## src/rtl/details.sv

```systemverilog
// Shared types for the accumulator-core control unit:
// opcodes, ALU ops, register enable bundles, bus sources.
package details;

    typedef enum logic [7:0] {
        NOP      = 8'h00,
        CLAC     = 8'h01,
        ADD      = 8'h02,
        SUB      = 8'h03,
        MUL      = 8'h04,
        INCAC    = 8'h05,
        MV_RL_AC = 8'h10,
        MV_RP_AC = 8'h11,
        MV_RQ_AC = 8'h12,
        MV_RC_AC = 8'h13,
        MV_R_AC  = 8'h14,
        MV_R1_AC = 8'h15,
        MV_AC_RP = 8'h20,
        MV_AC_RQ = 8'h21,
        MV_AC_RL = 8'h22,
        LDAC     = 8'h30,
        STR      = 8'h31,
        LDIAC    = 8'h32,
        STIR     = 8'h33,
        JUMP     = 8'h40,
        JMPZ     = 8'h41,
        JMPNZ    = 8'h42,
        ENDOP    = 8'hF0
    } ISA_t;

    typedef enum logic [2:0] {
        ALU_PASS,
        ALU_CLR,
        ALU_ADD,
        ALU_SUB,
        ALU_MUL,
        ALU_INC
    } alu_op_t;

    typedef struct packed {
        logic pc;
        logic rc;
        logic rp;
        logic rq;
    } inc_reg_t;

    typedef struct packed {
        logic ar;
        logic r;
        logic pc;
        logic ir;
        logic rl;
        logic rc;
        logic rp;
        logic rq;
        logic r1;
        logic ac;
    } wrEnReg_t;

    typedef enum logic [3:0] {
        BUS_PC,
        BUS_MEM,
        BUS_AC,
        BUS_R,
        BUS_RL,
        BUS_RP,
        BUS_RQ,
        BUS_RC,
        BUS_R1,
        BUS_AR
    } bus_in_sel_t;

endpackage

```

## src/rtl/control_unit.sv

```systemverilog
// Fetch/execute sequencer for one accumulator core.
// Outputs come from the state register plus the registered IR and Z.
module control_unit
    import details::*;
#(
    parameter int IR_WIDTH = 8
) (
    input  logic                clk,
    input  logic                rstN,
    input  logic                start,
    input  logic                Zout,
    input  logic [IR_WIDTH-1:0] instruction,
    output alu_op_t             aluOp,
    output inc_reg_t            incReg,
    output wrEnReg_t            wrEnReg,
    output bus_in_sel_t         busSel,
    output logic                DataMemWrEn,
    output logic                ZWrEn,
    output logic                done,
    output logic                ready
);

    typedef enum logic [4:0] {
        S_IDLE,
        S_FETCH1,
        S_FETCH2,
        S_FETCH3,
        S_EXEC1,
        S_LD_WAIT,
        S_LD_LOAD,
        S_ST_WRITE,
        S_ST_SETTLE,
        S_LDI_WAIT,
        S_LDI_ADDR,
        S_STI_WAIT,
        S_STI_ADDR,
        S_JMP_WAIT,
        S_JMP_LOAD,
        S_END
    } state_t;

    state_t state, next;
    ISA_t   op;

    assign op = ISA_t'(instruction[7:0]);

    always_ff @(posedge clk) begin
        if (rstN) state <= S_IDLE;
        else      state <= next;
    end

    always_comb begin
        next        = state;
        aluOp       = ALU_PASS;
        incReg      = '0;
        wrEnReg     = '0;
        busSel      = BUS_PC;
        DataMemWrEn = 1'b0;
        ZWrEn       = 1'b0;
        done        = 1'b0;
        ready       = 1'b0;
        unique case (state)
            S_IDLE: begin
                ready = 1'b1;
                if (start) next = S_FETCH1;
            end
            S_FETCH1: begin
                wrEnReg.ar = 1'b1;
                next       = S_FETCH2;
            end
            S_FETCH2: next = S_FETCH3;
            S_FETCH3: begin
                busSel     = BUS_MEM;
                wrEnReg.ir = 1'b1;
                incReg.pc  = 1'b1;
                next       = S_EXEC1;
            end
            S_EXEC1: begin
                next = S_FETCH1;
                case (op)
                    CLAC: begin
                        aluOp = ALU_CLR; wrEnReg.ac = 1'b1; ZWrEn = 1'b1;
                    end
                    ADD: begin
                        aluOp = ALU_ADD; wrEnReg.ac = 1'b1; ZWrEn = 1'b1;
                    end
                    SUB: begin
                        aluOp = ALU_SUB; wrEnReg.ac = 1'b1; ZWrEn = 1'b1;
                    end
                    MUL: begin
                        aluOp = ALU_MUL; wrEnReg.ac = 1'b1; ZWrEn = 1'b1;
                    end
                    INCAC: begin
                        aluOp = ALU_INC; wrEnReg.ac = 1'b1; ZWrEn = 1'b1;
                    end
                    MV_RL_AC: begin busSel = BUS_AC; wrEnReg.rl = 1'b1; end
                    MV_RP_AC: begin busSel = BUS_AC; wrEnReg.rp = 1'b1; end
                    MV_RQ_AC: begin busSel = BUS_AC; wrEnReg.rq = 1'b1; end
                    MV_RC_AC: begin busSel = BUS_AC; wrEnReg.rc = 1'b1; end
                    MV_R_AC:  begin busSel = BUS_AC; wrEnReg.r  = 1'b1; end
                    MV_R1_AC: begin busSel = BUS_AC; wrEnReg.r1 = 1'b1; end
                    MV_AC_RP: begin busSel = BUS_RP; wrEnReg.ac = 1'b1; end
                    MV_AC_RQ: begin busSel = BUS_RQ; wrEnReg.ac = 1'b1; end
                    MV_AC_RL: begin busSel = BUS_RL; wrEnReg.ac = 1'b1; end
                    LDAC: begin
                        busSel = BUS_AC; wrEnReg.ar = 1'b1; next = S_LD_WAIT;
                    end
                    STR: begin
                        busSel = BUS_AC; wrEnReg.ar = 1'b1; next = S_ST_WRITE;
                    end
                    LDIAC: begin
                        wrEnReg.ar = 1'b1; next = S_LDI_WAIT;
                    end
                    STIR: begin
                        wrEnReg.ar = 1'b1; next = S_STI_WAIT;
                    end
                    JUMP: begin
                        wrEnReg.ar = 1'b1; next = S_JMP_WAIT;
                    end
                    // Untaken branches just skip the operand word
                    JMPZ: begin
                        if (Zout) begin
                            wrEnReg.ar = 1'b1; next = S_JMP_WAIT;
                        end else begin
                            incReg.pc = 1'b1;
                        end
                    end
                    JMPNZ: begin
                        if (!Zout) begin
                            wrEnReg.ar = 1'b1; next = S_JMP_WAIT;
                        end else begin
                            incReg.pc = 1'b1;
                        end
                    end
                    ENDOP:   next = S_END;
                    default: ;
                endcase
            end
            S_LD_WAIT: next = S_LD_LOAD;
            S_LD_LOAD: begin
                busSel = BUS_MEM; wrEnReg.ac = 1'b1; next = S_FETCH1;
            end
            S_ST_WRITE: begin
                busSel = BUS_R; DataMemWrEn = 1'b1; next = S_ST_SETTLE;
            end
            S_ST_SETTLE: next = S_FETCH1;
            S_LDI_WAIT:  next = S_LDI_ADDR;
            S_LDI_ADDR: begin
                busSel = BUS_MEM; wrEnReg.ar = 1'b1; incReg.pc = 1'b1;
                next = S_LD_WAIT;
            end
            S_STI_WAIT: next = S_STI_ADDR;
            S_STI_ADDR: begin
                busSel = BUS_MEM; wrEnReg.ar = 1'b1; incReg.pc = 1'b1;
                next = S_ST_WRITE;
            end
            S_JMP_WAIT: next = S_JMP_LOAD;
            S_JMP_LOAD: begin
                busSel = BUS_MEM; wrEnReg.pc = 1'b1; next = S_FETCH1;
            end
            S_END:   done = 1'b1;
            default: next = S_IDLE;
        endcase
    end

endmodule

```

## config.mk

```make
export PLATFORM = asap7
export DESIGN_NAME = control_unit
export DESIGN_NICKNAME = d
export VERILOG_FILES = /design/src/rtl/details.sv /design/src/rtl/control_unit.sv
export SDC_FILE = /design/constraint.sdc
export NUM_CORES = 1
export LEC_CHECK = 0
export BUFFER_PORTS_ARGS = -buffer_cell BUFx2_ASAP7_75t_R
export CAP_MARGIN = 20
export CORE_MARGIN = 1
export CORE_UTILIZATION = 35
export CORNER = TC
export CTS_CLUSTER_DIAMETER = 30
export DETAILED_ROUTE_END_ITERATION = 8
export GPL_ROUTABILITY_DRIVEN = 1
export HOLD_SLACK_MARGIN = 12.0
export PLACE_DENSITY = 0.63
export SLEW_MARGIN = 20
export SYNTH_ARGS = -nofsm -noshare
export SYNTH_HDL_FRONTEND = slang
export SYNTH_SLANG_ARGS = --single-unit
```

## constraint.sdc

```tcl
# times in ps, capacitances in fF
create_clock -name clk -period 200 [get_ports clk]
set_clock_uncertainty 5 [all_clocks]
set_input_delay 0 -clock clk [delete_from_list [all_inputs] [get_ports clk]]
set_output_delay 0 -clock clk [all_outputs]
set_load 5 [all_outputs]
```

## asap7_excerpts/config.mk

```make
# Some lines of asap7/config.mk
# The design's config.mk overrides what is set with ?=.
export DONT_USE_CELLS          = *x1p*_ASAP7* *xp*_ASAP7*
export DONT_USE_CELLS          += SDF* ICG*
export MIN_ROUTING_LAYER       ?= M2
export MIN_CLK_ROUTING_LAYER   ?= M4
export MAX_ROUTING_LAYER       ?= M7
```

## asap7_excerpts/tech.lef

```lef
# Some lines of asap7/lef/asap7_tech_1x_201209.lef
LAYER M1
  TYPE ROUTING ;
  DIRECTION VERTICAL ;
  PITCH 0.036 ;
  WIDTH 0.018 ;
END M1
LAYER M2
  TYPE ROUTING ;
  DIRECTION HORIZONTAL ;
  WIDTH 0.018 ;
  PITCH 0.045 0.036 ;
END M2
LAYER M3
  TYPE ROUTING ;
  DIRECTION VERTICAL ;
  PITCH 0.036 ;
  WIDTH 0.018 ;
END M3
LAYER M4
  TYPE ROUTING ;
  DIRECTION HORIZONTAL ;
  PITCH 0.048 ;
  WIDTH 0.024 ;
END M4
LAYER M5
  TYPE ROUTING ;
  DIRECTION VERTICAL ;
  PITCH 0.048 ;
  WIDTH 0.024 ;
END M5
LAYER M6
  TYPE ROUTING ;
  DIRECTION HORIZONTAL ;
  PITCH 0.064 ;
  WIDTH 0.032 ;
END M6
LAYER M7
  TYPE ROUTING ;
  DIRECTION VERTICAL ;
  PITCH 0.064 ;
  WIDTH 0.032 ;
  TYPE ROUTING ;
  DIRECTION VERTICAL ;
END M7
# Some lines of asap7/lef/asap7sc7p5t_28_R_1x_220121a.lef
SITE asap7sc7p5t
  CLASS CORE ;
  SIZE 0.054 BY 0.270 ;
END asap7sc7p5t
```

## asap7_excerpts/setRC.tcl

```tcl
# Some lines of asap7/setRC.tcl
# Resistance in kohm and capacitance in fF, per um of wire. Final timing uses extracted values instead.
set_layer_rc -layer M2 -resistance 4.62311E-02 -capacitance 1.84542E-01
set_layer_rc -layer M3 -resistance 3.63251E-02 -capacitance 1.53955E-01
set_layer_rc -layer M4 -resistance 2.03083E-02 -capacitance 1.89434E-01
set_layer_rc -layer M5 -resistance 1.93005E-02 -capacitance 1.71593E-01
set_layer_rc -layer M6 -resistance 1.18619E-02 -capacitance 1.76146E-01
set_layer_rc -layer M7 -resistance 1.25311E-02 -capacitance 1.47030E-01
set_wire_rc -signal -resistance 3.23151E-02 -capacitance 1.73323E-01
set_wire_rc -clock -resistance 5.13971E-02 -capacitance 1.44549E-01
```

## asap7_excerpts/cells.lib

```liberty
/* Parts of the Liberty data used for synthesis and timing (excerpt, values as in the source).
   Cells: for some kinds of gate, the type with the most instances after synthesis of the first run.
   Some cells of the worst setup path after synthesis of the first run are included. Delay tables
   are given for some arcs of that path. The other tables are samples, cut to their first index
   points. Units and nominal conditions, the same in each file, are given once. Other cells,
   attributes and tables are omitted. */
/* asap7/lib/NLDM/asap7sc7p5t_AO_RVT_TT_nldm_211120.lib.gz */
library (asap7sc7p5t_AO_RVT_TT_nldm_211120) {
  delay_model : table_lookup;
  capacitive_load_unit (1,ff);
  leakage_power_unit : "1pW";
  time_unit : "1ps";
  voltage_unit : "1V";
  input_threshold_pct_fall : 50;
  input_threshold_pct_rise : 50;
  nom_temperature : 25;
  nom_voltage : 0.7;
  output_threshold_pct_fall : 50;
  output_threshold_pct_rise : 50;
  slew_lower_threshold_pct_fall : 10;
  slew_lower_threshold_pct_rise : 10;
  slew_upper_threshold_pct_fall : 90;
  slew_upper_threshold_pct_rise : 90;
  operating_conditions (PVT_0P7V_25C) {
    process : 1;
    temperature : 25;
    voltage : 0.7;
  }
  cell (AO21x1_ASAP7_75t_R) {
    area : 0.08748;
    leakage_power () {
      value : 121.333;
    }
    pin (Y) {
      direction : output;
      function : "(A1 * A2) + (B)";
    }
    pin (A1) {
      direction : input;
      capacitance : 0.556025;
    }
    pin (A2) {
      direction : input;
      capacitance : 0.57002;
    }
    pin (B) {
      direction : input;
      capacitance : 0.570737;
    }
  }
}
/* asap7/lib/NLDM/asap7sc7p5t_INVBUF_RVT_TT_nldm_220122.lib.gz */
library (asap7sc7p5t_INVBUF_RVT_TT_nldm_211120) {
  lu_table_template (delay_template_7x7_x1) {
    variable_1 : input_net_transition;
    variable_2 : total_output_net_capacitance;
  }
  cell (BUFx6f_ASAP7_75t_R) {
    area : 0.1458;
    pin (Y) {
      direction : output;
      function : "A";
      timing () {
        related_pin : "A";
        timing_sense : positive_unate;
        timing_type : combinational;
        cell_fall (delay_template_7x7_x1) {
          index_1 ("5, 10, 20, 40, 80, 160, 320");
          index_2 ("2.88, 5.76, 11.52, 23.04, 46.08, 92.16, 184.32");
          values ( \
            "15.8558, 18.1043, 21.8641, 28.5753, 41.4033, 66.7055, 117.228", \
            "17.6858, 19.9362, 23.7036, 30.4251, 43.2495, 68.5685, 119.083", \
            "21.2604, 23.4789, 27.2467, 33.9522, 46.7578, 72.028, 122.543", \
            "27.2737, 29.6023, 33.501, 40.2615, 53.0502, 78.4474, 128.971", \
            "35.5785, 38.1133, 42.1747, 49.1103, 61.9839, 87.2891, 137.748", \
            "46.8189, 49.6562, 54.0969, 61.3466, 74.2953, 99.6163, 150.213", \
            "62.2754, 65.5446, 70.569, 78.3292, 91.6669, 116.761, 167" \
          );
        }
      }
    }
    pin (A) {
      direction : input;
      capacitance : 1.20287;
    }
  }
  cell (INVx1_ASAP7_75t_R) {
    area : 0.04374;
    leakage_power () {
      value : 51.1588;
    }
    pin (Y) {
      direction : output;
      function : "!A";
    }
    pin (A) {
      direction : input;
      capacitance : 0.619928;
    }
  }
}
/* asap7/lib/NLDM/asap7sc7p5t_OA_RVT_TT_nldm_211120.lib.gz */
library (asap7sc7p5t_OA_RVT_TT_nldm_211120) {
  cell (OA21x2_ASAP7_75t_R) {
    area : 0.10206;
    leakage_power () {
      value : 177.822;
    }
    pin (Y) {
      direction : output;
      function : "(A1 * B) + (A2 * B)";
    }
    pin (A1) {
      direction : input;
      capacitance : 0.554684;
    }
    pin (A2) {
      direction : input;
      capacitance : 0.584891;
    }
    pin (B) {
      direction : input;
      capacitance : 0.572654;
    }
  }
}
/* asap7/lib/NLDM/asap7sc7p5t_SEQ_RVT_TT_nldm_220123.lib */
library (asap7sc7p5t_SEQ_RVT_TT_nldm_220123) {
  lu_table_template (delay_template_7x7) {
    variable_1 : input_net_transition;
    variable_2 : total_output_net_capacitance;
  }
  cell (DFFHQNx1_ASAP7_75t_R) {
    area : 0.2916;
    pin (QN) {
      direction : output;
      function : "IQN";
      timing () {
        related_pin : "CLK";
        timing_sense : non_unate;
        timing_type : rising_edge;
        cell_fall (delay_template_7x7) {
          index_1 ("5, 10, 20, 40, 80, 160, 320");
          index_2 ("0.72, 1.44, 2.88, 5.76, 11.52, 23.04, 46.08");
          values ( \
            "45.3965, 50.6291, 58.9449, 71.3712, 92.0028, 130.155, 205.035", \
            "47.1353, 52.3665, 60.6831, 73.1098, 93.7363, 131.906, 206.78", \
            "50.4067, 55.6394, 63.9543, 76.3841, 97.0178, 135.181, 210.049", \
            "56.0443, 61.2689, 69.5821, 82.014, 102.663, 140.816, 215.688", \
            "63.7522, 69.0054, 77.3232, 89.7627, 110.403, 148.556, 223.446", \
            "74.2208, 79.4393, 87.7537, 100.194, 120.85, 159.017, 233.905", \
            "88.24, 93.4425, 101.744, 114.199, 134.848, 173.039, 247.907" \
          );
        }
      }
    }
    pin (CLK) {
      direction : input;
      capacitance : 0.474736;
    }
    pin (D) {
      direction : input;
      capacitance : 0.558822;
    }
    ff (IQN,IQNN) {
      clocked_on : "CLK";
      next_state : "!D";
    }
  }
}
/* asap7/lib/NLDM/asap7sc7p5t_SIMPLE_RVT_TT_nldm_211120.lib.gz */
library (asap7sc7p5t_SIMPLE_RVT_TT_nldm_211120) {
  power_lut_template (power_template_7x7_x1) {
    variable_1 : input_transition_time;
    variable_2 : total_output_net_capacitance;
  }
  cell (AND3x1_ASAP7_75t_R) {
    area : 0.08748;
    leakage_power () {
      value : 100.76;
    }
    pin (Y) {
      direction : output;
      function : "(A * B * C)";
      internal_power () {
        related_pin : "C";
        rise_power (power_template_7x7_x1) {
          index_1 ("5, 10");
          index_2 ("0.72, 1.44");
          values ( \
            "0.0961498, 0.100344", \
            "0.092988, 0.09699" \
          );
        }
      }
    }
    pin (A) {
      direction : input;
      capacitance : 0.589755;
    }
    pin (B) {
      direction : input;
      capacitance : 0.553015;
    }
    pin (C) {
      direction : input;
      capacitance : 0.55229;
    }
  }
  cell (NOR2x1_ASAP7_75t_R) {
    area : 0.08748;
    leakage_power () {
      value : 82.0628;
    }
    pin (Y) {
      direction : output;
      function : "(!A * !B)";
    }
    pin (A) {
      direction : input;
      capacitance : 1.00136;
    }
    pin (B) {
      direction : input;
      capacitance : 1.01718;
    }
  }
}
```

**The excerpt's cells in the synthesized netlist of the first run**

Instances and area:

| library cell | number | total area (µm²) |
|---|---|---|
| INVx1 | 18 | 0.787 |
| AND3x1 | 13 | 1.137 |
| AO21x1 | 12 | 1.050 |
| OA21x2 | 10 | 1.021 |
| NOR2x1 | 7 | 0.612 |
| DFFHQNx1 | 4 | 1.166 |
| BUFx6f | 1 | 0.146 |
| other types (21) | 55 | 5.613 |
| all cells | 120 | 11.533 |

**Slew, load and delay along the worst setup path after synthesis of the first run**

Ideal clock, no wire load.

- Kind: reg2out
- Clock arrival at the launching flip-flop: 0.0 ps

Arcs:

| library cell | timing arc | edges | input slew (ps) | load (fF) | arc delay (ps) | arrival at the output (ps) |
|---|---|---|---|---|---|---|
| DFFHQNx1 | CLK -> QN | rise -> fall | 0.0 | 1.20 | 47.2 | 47.2 |
| BUFx6f | A -> Y | fall -> fall | 22.9 | 7.47 | 25.5 | 72.7 |
| INVx4 | A -> Y | fall -> rise | 13.4 | 1.66 | 8.0 | 80.6 |
| AND4x2 | D -> Y | rise -> rise | 7.8 | 3.70 | 43.3 | 123.9 |
| AND4x2 | D -> Y | rise -> rise | 27.3 | 4.17 | 47.6 | 171.4 |
| AND5x2 | E -> Y | rise -> rise | 29.1 | 5.00 | 52.3 | 223.8 |

- Data arrival time: 223.8 ps
- Required time: 195.0 ps
- Path slack: -28.8 ps

==> results of run 1 <==
-- cells by family (layout without fill, tap and decap cells) --
| group | Yosys count | after routing |
|---|---|---|
| compound gates | 30 | 30 |
| buf+inv | 30 | 84 |
| flops | 4 | 4 |
| other cells | 1 | 4 |
| simple gates | 55 | 55 |
-- per-stage QoR --
step | instances | setup TNS [ps]
global placement | 199 | -386
global route | 217 | -1273
finish | 217 | -1116
CTS | 208 | -954
detailed placement | 199 | -405
floorplan | 123 | -241
-- final timing paths --
check,startpoint,to,slack [ps],cells after the start
setup / recovery,state[2]$_SDFFE_PP0P_,wrEnReg[2],-62,5
hold / removal,start,state[0]$_SDFFE_PP0P_,17,5
setup reg to reg,state[2]$_SDFFE_PP0P_,state[1]$_SDFFE_PP0P_,-48,8
hold reg to reg,state[0]$_SDFFE_PP0P_,state[0]$_SDFFE_PP0P_,102,3
-- layer usage --
metal | vias up | routed length (um) | global-route usage
M1 | 532 | - | -
M2 | 652 | 110 | 0.118
M3 | 73 | 168 | 0.140
M4 | 23 | 34 | 0.0329
M5 | 0 | 15 | 0.0272
M6 | 0 | 0 | 0
M7 | - | 0 | 0
-- cells in the mapped netlist --
master    count
INVx1        18
AND3x2        1
AND5x1        1
BUFx3         5
OR2x2         2
OA211x2       3
AO221x1       1
BUFx6f        1
TIELOx1       1
AND5x2        1
AO21x1       12
DFFHQNx1      4
OR4x1         1
AO32x1        2
AND4x2        6
AND2x2        7
AOI211x1      1
NAND2x2       1
OA21x2       10
NOR2x1        7
OR4x2         1
AO21x2        1
INVx4         1
AND4x1        6
BUFx2         5
OR3x1         5
AND3x1       13
NAND2x1       3
-- power groups by stage --
stage          Sequential, mW  Clock, mW  Combinational, mW
4_1_cts                0.0321     0.0249              0.109
3_3_place_gp           0.0330          0              0.102
2_1_floorplan          0.0327          0             0.0753
6_report               0.0321     0.0249              0.123
5_1_grt                0.0324     0.0265              0.127
3_5_place_dp           0.0331          0              0.102
-- area by class of cell --
type                    count  share of cell area
clock buffers               3              0.0115
inverters                  19              0.0490
multi-input cells          85               0.472
flip-flops and latches      4              0.0612
well taps                  40              0.0612
tie cells                   4             0.00918
repair buffers             62               0.336
-- worst max-delay path: stages (launching register included) --
cell	delay (ps)
DFFHQNx1	62
INVx4	12
AND4x2	38
AND4x2	47
AND4x2	41
BUFx6f	20
-- timing repair --
item                                    in CTS  in global routing
hold buffers                                 2                  0
pin swaps                                    7                 15
hold endpoints to repair                     4                  0
setup buffers                                4                 10
endpoints found under the setup margin      24                 25
gates resized for setup                     45                 19
-- placed cells by master, fill, tap and decap left out, types with 3 or more instances in the layout --
cell type	synthesis	routed
BUFx3	5	29
BUFx6f	1	20
BUFx2	5	16
INVx1	18	14
AND3x1	13	12
AO21x1	12	12
OA21x2	10	10
AND4x2	6	7
NOR2x1	7	5
AND4x1	6	5
INVx2	0	4
AND2x2	7	4
OR3x1	5	4
TIELOx1	1	4
DFFHQNx1	4	4
AND2x4	0	3
OA211x2	3	3
==> impl_metrics.json, run 1 <==
{
  "outcome": "finished with violations",
  "violations": "negative setup slack",
  "routabilityCongestion": 0.508,
  "gr-total-overflow": 0,
  "max_cap_viol_count": 0,
  "layout_min_cycle_time_ps": 262,
  "whs_ps": 17.1,
  "regMostFlops": "state",
  "post-route-util": 0.622,
  "p_comb_frac": 0.683,
  "start_kind": "register",
  "reg_top3": "state (4)",
  "finalPower_uw": 180,
  "nNetsFinal": 191,
  "cp_max_fo": 7,
  "cts_made_buffers": 3,
  "ff_latch_area_um2": 1.17,
  "synth-seq-cells": 4,
  "synth.avg_cell_area_um2": 0.0961,
  "root_buffer": "BUFx2",
  "yosys.area_share.simple": 0.470,
  "syn_area_um2": 11.5,
  "p_seq_frac": 0.178,
  "synthAdderAreaFrac": 0,
  "path_class": "reg2out",
  "antenna_cells": 0,
  "cts.sinks": 4,
  "design.core.area_um2": 30.6,
  "worstPathArrival_ps": 257,
  "ant_nets": 0,
  "yosysWarnings": 1,
  "p_leak_nw": 24.3,
  "drtIter0Drc": 13,
  "setup_slack_ps": -62.1,
  "vias": 1280,
  "hold_viol": 0,
  "die_h_um": 7.74,
  "grt_pass1_wl_um": 511,
  "syn_inst": 120,
  "synth_compound_area_frac": 0.267,
  "placed_area_um2": 15.7,
  "powerDensity_nw_per_um2": 9460,
  "worst_slew_pin_slew_ps": 68.9,
  "drc_errors": 0,
  "wl_per_cell_um": 1.51,
  "multiInputGateArea_um2": 9.00,
  "rsz0062_at_grt": "true",
  "grt_max_degree": 11,
  "place_hpwl_um": 252,
  "grt_usage": 0.0652,
  "via_per_inst": 5.90,
  "cts_htree_levels": 1,
  "dp_slack_ps": -29.5,
  "synth_top_area_cell": "DFFHQNx1",
  "cts_buffer_depth": 2,
  "fp.dieW_um": 7.74,
  "design_area_um2": 19.1,
  "syn2layout_area_growth_pct": 65.2,
  "relSlewSlack": 0.785,
  "p_switching_uw": 73.7,
  "drive_gt1_frac": 0.616,
  "clock_latency_ps": 35,
  "cp.required_ps": 195,
  "end_kind": "output port",
  "synthXorXnorAreaFrac": 0,
  "drt-pass1-iter-count": 4,
  "rows": 20,
  "synthTopCellsByArea": "DFFHQNx1 (10%), AND3x1 (9.9%), AO21x1 (9.1%)",
  "ios": 37,
  "routed_wl_um": 328,
  "synth_comb_area_leader": "simple AND/OR/NAND/NOR gates",
  "start_util": 0.377,
  "synthDistinctLibCells": 28,
  "drv_slew": 0,
  "period_share": 1.31,
  "grt_pass1_vias": 1247,
  "path_clk_slew_ps": 10,
  "clock.fmax_mhz": 3820,
  "nFillCells": 165,
  "cellInternalPower_uw": 107,
  "switching_share": 0.409,
  "hold_class": "in2reg",
  "port_buffers": 32,
  "setup_viol": 25,
  "yosysTopAreaCellShare": 0.101,
  "vdd.ir_drop.worst_mv": 5.28,
  "largest_register_ff_count": 4,
  "p_clk_frac": 0.138,
  "cts_tree": "built",
  "die_area_um2": 59.9,
  "ys_seq_area_frac": 0.101
}
Power figures use the tool's default switching activity.
==> inputs of run 2 (changes only) <==
--- a/config.mk
+++ b/config.mk
@@ -8,13 +8,13 @@
 export BUFFER_PORTS_ARGS = -buffer_cell BUFx2_ASAP7_75t_R
 export CAP_MARGIN = 20
 export CORE_MARGIN = 1
-export CORE_UTILIZATION = 35
+export CORE_UTILIZATION = 44
 export CORNER = TC
 export CTS_CLUSTER_DIAMETER = 30
 export DETAILED_ROUTE_END_ITERATION = 8
 export GPL_ROUTABILITY_DRIVEN = 1
 export HOLD_SLACK_MARGIN = 12.0
-export PLACE_DENSITY = 0.63
+export PLACE_DENSITY = 0.76
 export SLEW_MARGIN = 20
 export SYNTH_ARGS = -nofsm -noshare
 export SYNTH_HDL_FRONTEND = slang
==> run 2 against run 1 <==
  * The flow still finishes with violations (negative setup slack)
  * Sequential cell count unchanged
  * Maximum frequency increased by 0.13%
  * Final area fell by 1.5%
  * Routed wire length is 2.1% lower
==> impl_metrics.json, run 2 (same netlist as run 1, synthesis figures left out) <==
{
  "outcome": "finished with violations",
  "violations": "negative setup slack",
  "path_cells": "INVx4 > AND4x2 > AND4x2 > AND4x2 > BUFx6f",
  "hold_viol": 0,
  "cts.sinks": 4,
  "drv_slew": 0,
  "slowest_delay_ps": 64,
  "reg_top3": "state (4)",
  "post-route-util": 0.761,
  "cts_htree_levels": 1,
  "p_leak_nw": 23.3,
  "wl_per_cell_um": 1.51,
  "switching_share": 0.402,
  "root_buffer": "BUFx2",
  "whs_ps": 18.3,
  "ant_nets": 0,
  "rows": 18,
  "final_common_cell": "BUFx3",
  "relSlewSlack": 0.804,
  "drive_gt1_frac": 0.610,
  "worst_slew_pin_slew_ps": 62.9,
  "vdd.ir_drop.worst_mv": 5.23,
  "cp.required_ps": 195,
  "die_area_um2": 50.7,
  "p_clk_frac": 0.132,
  "p_switching_uw": 75.4,
  "setup_viol": 25,
  "design.core.area_um2": 24.7,
  "period_share": 1.31,
  "antenna_cells": 0,
  "via_per_inst": 6.02,
  "powerDensity_nw_per_um2": 10000,
  "grt_usage": 0.0808,
  "die_h_um": 7.12,
  "largest_register_ff_count": 4,
  "drtIter0Drc": 25,
  "crit_top_cell": "AND4x2",
  "fp.dieW_um": 7.12,
  "port_buffers": 32,
  "nFillCells": 152,
  "place_hpwl_um": 259,
  "path_clk_slew_ps": 10,
  "start_kind": "register",
  "grt_pass1_vias": 1244,
  "slowest_stage": "DFFHQNx1",
  "cp_max_fo": 7,
  "start_util": 0.468,
  "layout.cells.non_filler": 213,
  "fin_setup_tns_ps": -969,
  "design_area_um2": 18.8,
  "cellInternalPower_uw": 112,
  "mostFrequentLayoutCells": "BUFx3 (30), BUFx6f (18), BUFx2 (17)",
  "dp_slack_ps": -31.7,
  "worstPathArrival_ps": 257,
  "crit_buf_inv": 2,
  "placed_area_um2": 16.1,
  "hold_class": "in2reg",
  "gr-total-overflow": 0,
  "grt_pass1_wl_um": 535,
  "layout_min_cycle_time_ps": 262,
  "m2_length_um": 110,
  "dp.cells": 202,
  "vias": 1282,
  "route.m4.wl_um": 28,
  "setup_slack_ps": -61.8,
  "grt_max_degree": 11,
  "path_class": "reg2out",
  "cts_made_buffers": 3,
  "clock_latency_ps": 34,
  "drc_errors": 0,
  "cpLargestDelayFamily": "simple AND/OR/NAND/NOR gates",
  "nNetsFinal": 191,
  "cts_tree": "built",
  "p_seq_frac": 0.176,
  "routabilityCongestion": 0.490,
  "routed_wl_um": 321,
  "m3_length_um": 169,
  "max_cap_viol_count": 0,
  "rsz0062_at_grt": "true",
  "p_comb_frac": 0.693,
  "ios": 37,
  "clock.fmax_mhz": 3820,
  "cts_buffer_depth": 2,
  "syn2layout_area_growth_pct": 62.7,
  "end_kind": "output port",
  "finalPower_uw": 188,
  "regMostFlops": "state",
  "drt-pass1-iter-count": 3
}
## run 2: area by class of cell
type	instances	area [um^2]	share of cell area
multi-input combinational	85	8.94	0.476
timing repair buffer	62	6.27	0.334
sequential	4	1.17	0.0622
tap	36	1.05	0.0559
inverter	19	0.948	0.0505
clock buffer	3	0.219	0.0117
tie	4	0.175	0.00932
## run 2: per-layer routing
metal,share of wire,vias to the layer above,global-route usage
M1,-,532,-
M2,0.34,654,0.163
M3,0.53,78,0.179
M4,0.087,18,0.0200
M5,0.040,0,0.0256
M6,0,0,0
M7,0,-,0
## run 2: power groups by stage
| stage | registers, mW | logic [mW] | clock network, mW |
|---|---|---|---|
| floorplan | 0.0327 | 0.0753 | 0 |
| global placement | 0.0339 | 0.105 | 0 |
| detailed placement | 0.0340 | 0.106 | 0 |
| CTS | 0.0331 | 0.130 | 0.0243 |
| global route | 0.0335 | 0.135 | 0.0256 |
| finish | 0.0330 | 0.130 | 0.0247 |
## run 2: worst paths after layout
| path | start | end | slack, ps | cells past startpoint |
|---|---|---|---|---|
| worst max-delay path | state[2]$_SDFFE_PP0P_ | wrEnReg[2] | -62 | 5 |
| worst min-delay path | start | state[2]$_SDFFE_PP0P_ | 18 | 5 |
| worst max register to register | state[2]$_SDFFE_PP0P_ | state[1]$_SDFFE_PP0P_ | -29 | 7 |
| worst min register to register | state[0]$_SDFFE_PP0P_ | state[0]$_SDFFE_PP0P_ | 105 | 3 |
## run 2: repair_timing
action	in CTS	in global routing
hold buffers	2	0
gates cloned	0	0
endpoints found under the setup margin	25	25
setup buffers	6	2
endpoints found under the hold margin	4	0
pin swaps	12	7
gates resized for setup	65	0
## run 2: worst register-to-register path, stage delays in order (launching register included)
cell and delay (ps):
DFFHQNx1 64, BUFx3 32, BUFx6f 21, NAND2x2 13
NOR2x2 13, AND2x4 23, OR3x1 29, OA21x2 24
==> inputs of run 3 (changes only) <==
--- a/config.mk
+++ b/config.mk
@@ -5,7 +5,7 @@
 export SDC_FILE = /design/constraint.sdc
 export NUM_CORES = 1
 export LEC_CHECK = 0
-export BUFFER_PORTS_ARGS = -buffer_cell BUFx2_ASAP7_75t_R
+export BUFFER_PORTS_ARGS = -buffer_cell BUFx3_ASAP7_75t_R
 export CAP_MARGIN = 20
 export CORE_MARGIN = 1
 export CORE_UTILIZATION = 44
==> run 3 against run 2 <==
  * Register-to-register slack worse by 19 ps
  * Sequential share of layout area is 0.090 points lower
  * Sequential cell count stayed put
  * Via count is 1.9% higher
  * Setup slack worse by 4.0 ps
  * Critical endpoint is now wrEnReg[8]
  * Critical path depth stayed put
  * Non-clock buffer count stayed put
  * Combinational power hardly changed
  * The run still ends with negative setup slack unresolved
==> impl_metrics.json, run 3 (same netlist as run 1, synthesis figures left out) <==
{
  "antenna_cells": 0,
  "p_comb_frac": 0.693,
  "cellInternalPower_uw": 114,
  "wl_per_cell_um": 1.54,
  "drc_errors": 0,
  "violations": "negative setup slack",
  "largest_register_ff_count": 4,
  "cts_htree_levels": 1,
  "nFillCells": 127,
  "rsz0062_at_grt": "true",
  "slowest_delay_ps": 66,
  "vias": 1306,
  "dp.cells": 198,
  "cts_buffer_depth": 2,
  "setup_slack_ps": -65.8,
  "drt-pass1-iter-count": 3,
  "vdd.ir_drop.worst_mv": 4.50,
  "multiInputGateArea_um2": 8.94,
  "design.core.area_um2": 24.7,
  "layout.cells.non_filler": 213,
  "end_kind": "output port",
  "max_cap_viol_count": 0,
  "finalPower_uw": 190,
  "placed_area_um2": 16.3,
  "regMostFlops": "state",
  "grt_usage": 0.0784,
  "gr-total-overflow": 0,
  "grt_pass1_vias": 1235,
  "post-route-util": 0.772,
  "port_buffers": 32,
  "cp_max_fo": 7,
  "routed_wl_um": 327,
  "p_leak_nw": 24.4,
  "crit_top_cell": "AND4x2",
  "cts_made_buffers": 3,
  "setup_viol": 25,
  "hold_class": "in2reg",
  "grt_max_degree": 11,
  "period_share": 1.33,
  "switching_share": 0.400,
  "min_path_cells": 5,
  "drive_gt1_frac": 0.610,
  "routabilityCongestion": 0.488,
  "cts.sinks": 4,
  "path_clk_slew_ps": 10,
  "drv_slew": 0,
  "slowest_stage": "DFFHQNx1",
  "relSlewSlack": 0.806,
  "start_kind": "register",
  "cp.required_ps": 195,
  "rows": 18,
  "worst_slew_pin_slew_ps": 62.2,
  "reg_top3": "state (4)",
  "start_util": 0.468,
  "powerDensity_nw_per_um2": 9980,
  "ant_nets": 0,
  "place_hpwl_um": 256,
  "p_clk_frac": 0.132,
  "path_class": "reg2out",
  "layout_min_cycle_time_ps": 266,
  "dp_slack_ps": -28.8,
  "clock_latency_ps": 35,
  "fin_setup_tns_ps": -1158,
  "p_seq_frac": 0.175,
  "cts_tree": "built",
  "root_buffer": "BUFx2",
  "ios": 37,
  "fp.dieW_um": 7.12,
  "drtIter0Drc": 14,
  "worstPathArrival_ps": 261,
  "via_per_inst": 6.13,
  "nNetsFinal": 191,
  "p_switching_uw": 76.0,
  "r2r_cells": 8,
  "final_common_cell": "BUFx3",
  "design_area_um2": 19.0,
  "clock.fmax_mhz": 3760,
  "grt_pass1_wl_um": 522,
  "whs_ps": 16.7,
  "die_h_um": 7.12,
  "mostFrequentLayoutCells": "BUFx3 (40), BUFx6f (20), INVx1 (15)",
  "ff_latch_area_um2": 1.17,
  "path_cells": "INVx4 > AND4x2 > AND4x2 > AND4x2 > BUFx6f",
  "outcome": "finished with violations",
  "die_area_um2": 50.7,
  "hold_viol": 0,
  "syn2layout_area_growth_pct": 65.1
}
run 3: cell count changes in the layout (fill, tap and decap cells not counted):
| cell | delta |
|---|---|
| BUFx3 | +10 |
| BUFx2 | -12 |
| INVx3 | +1 |
| BUFx6f | +2 |
| INVx4 | -1 |
run 3: metal layers:
layer / track usage / up-vias / wire length (um)
M7: 0 / - / 0
M6: 0 / 0 / 0
M5: 0.0358 / 0 / 18
M4: 0.0225 / 21 / 28
M3: 0.169 / 80 / 170
M2: 0.151 / 673 / 110
M1: - / 532 / -
run 3: what timing repair did:
action | CTS | global route
pin swaps | 10 | 6
resized for setup | 41 | 3
cloned | 0 | 0
endpoints found under the hold margin | 4 | 0
hold buffers | 2 | 0
setup buffers | 7 | 5
endpoints found under the setup margin | 25 | 25
run 3: cell type report:
| cell class | instances | area share |
|---|---|---|
| multi-input cells | 85 | 0.469 |
| repair buffers | 62 | 0.345 |
| flip-flops and latches | 4 | 0.0613 |
| well taps | 36 | 0.0551 |
| inverters | 19 | 0.0490 |
| clock buffers | 3 | 0.0115 |
| tie cells | 4 | 0.00919 |
run 3: critical path: cells and delay by family (launching register included):
kind,cells,cell delay (ps)
buffers and inverters,2,33
flip-flops,1,66
AND/OR/NAND/NOR,3,124
run 3: power groups by stage:
stage	logic [mW]	clock network [mW]	registers [mW]
2_1_floorplan	0.0753	0	0.0327
3_3_place_gp	0.106	0	0.0350
3_5_place_dp	0.107	0	0.0351
4_1_cts	0.126	0.0247	0.0332
5_1_grt	0.136	0.0266	0.0336
6_report	0.132	0.0251	0.0333
run 3: final timing paths:
kind / start / end / slack (ps)
setup / recovery: state[2]$_SDFFE_PP0P_ / wrEnReg[8] / -66
hold / removal: start / state[3]$_SDFFE_PP0P_ / 17
setup reg to reg: state[1]$_SDFFE_PP0P_ / state[1]$_SDFFE_PP0P_ / -48
hold reg to reg: state[0]$_SDFFE_PP0P_ / state[0]$_SDFFE_PP0P_ / 101
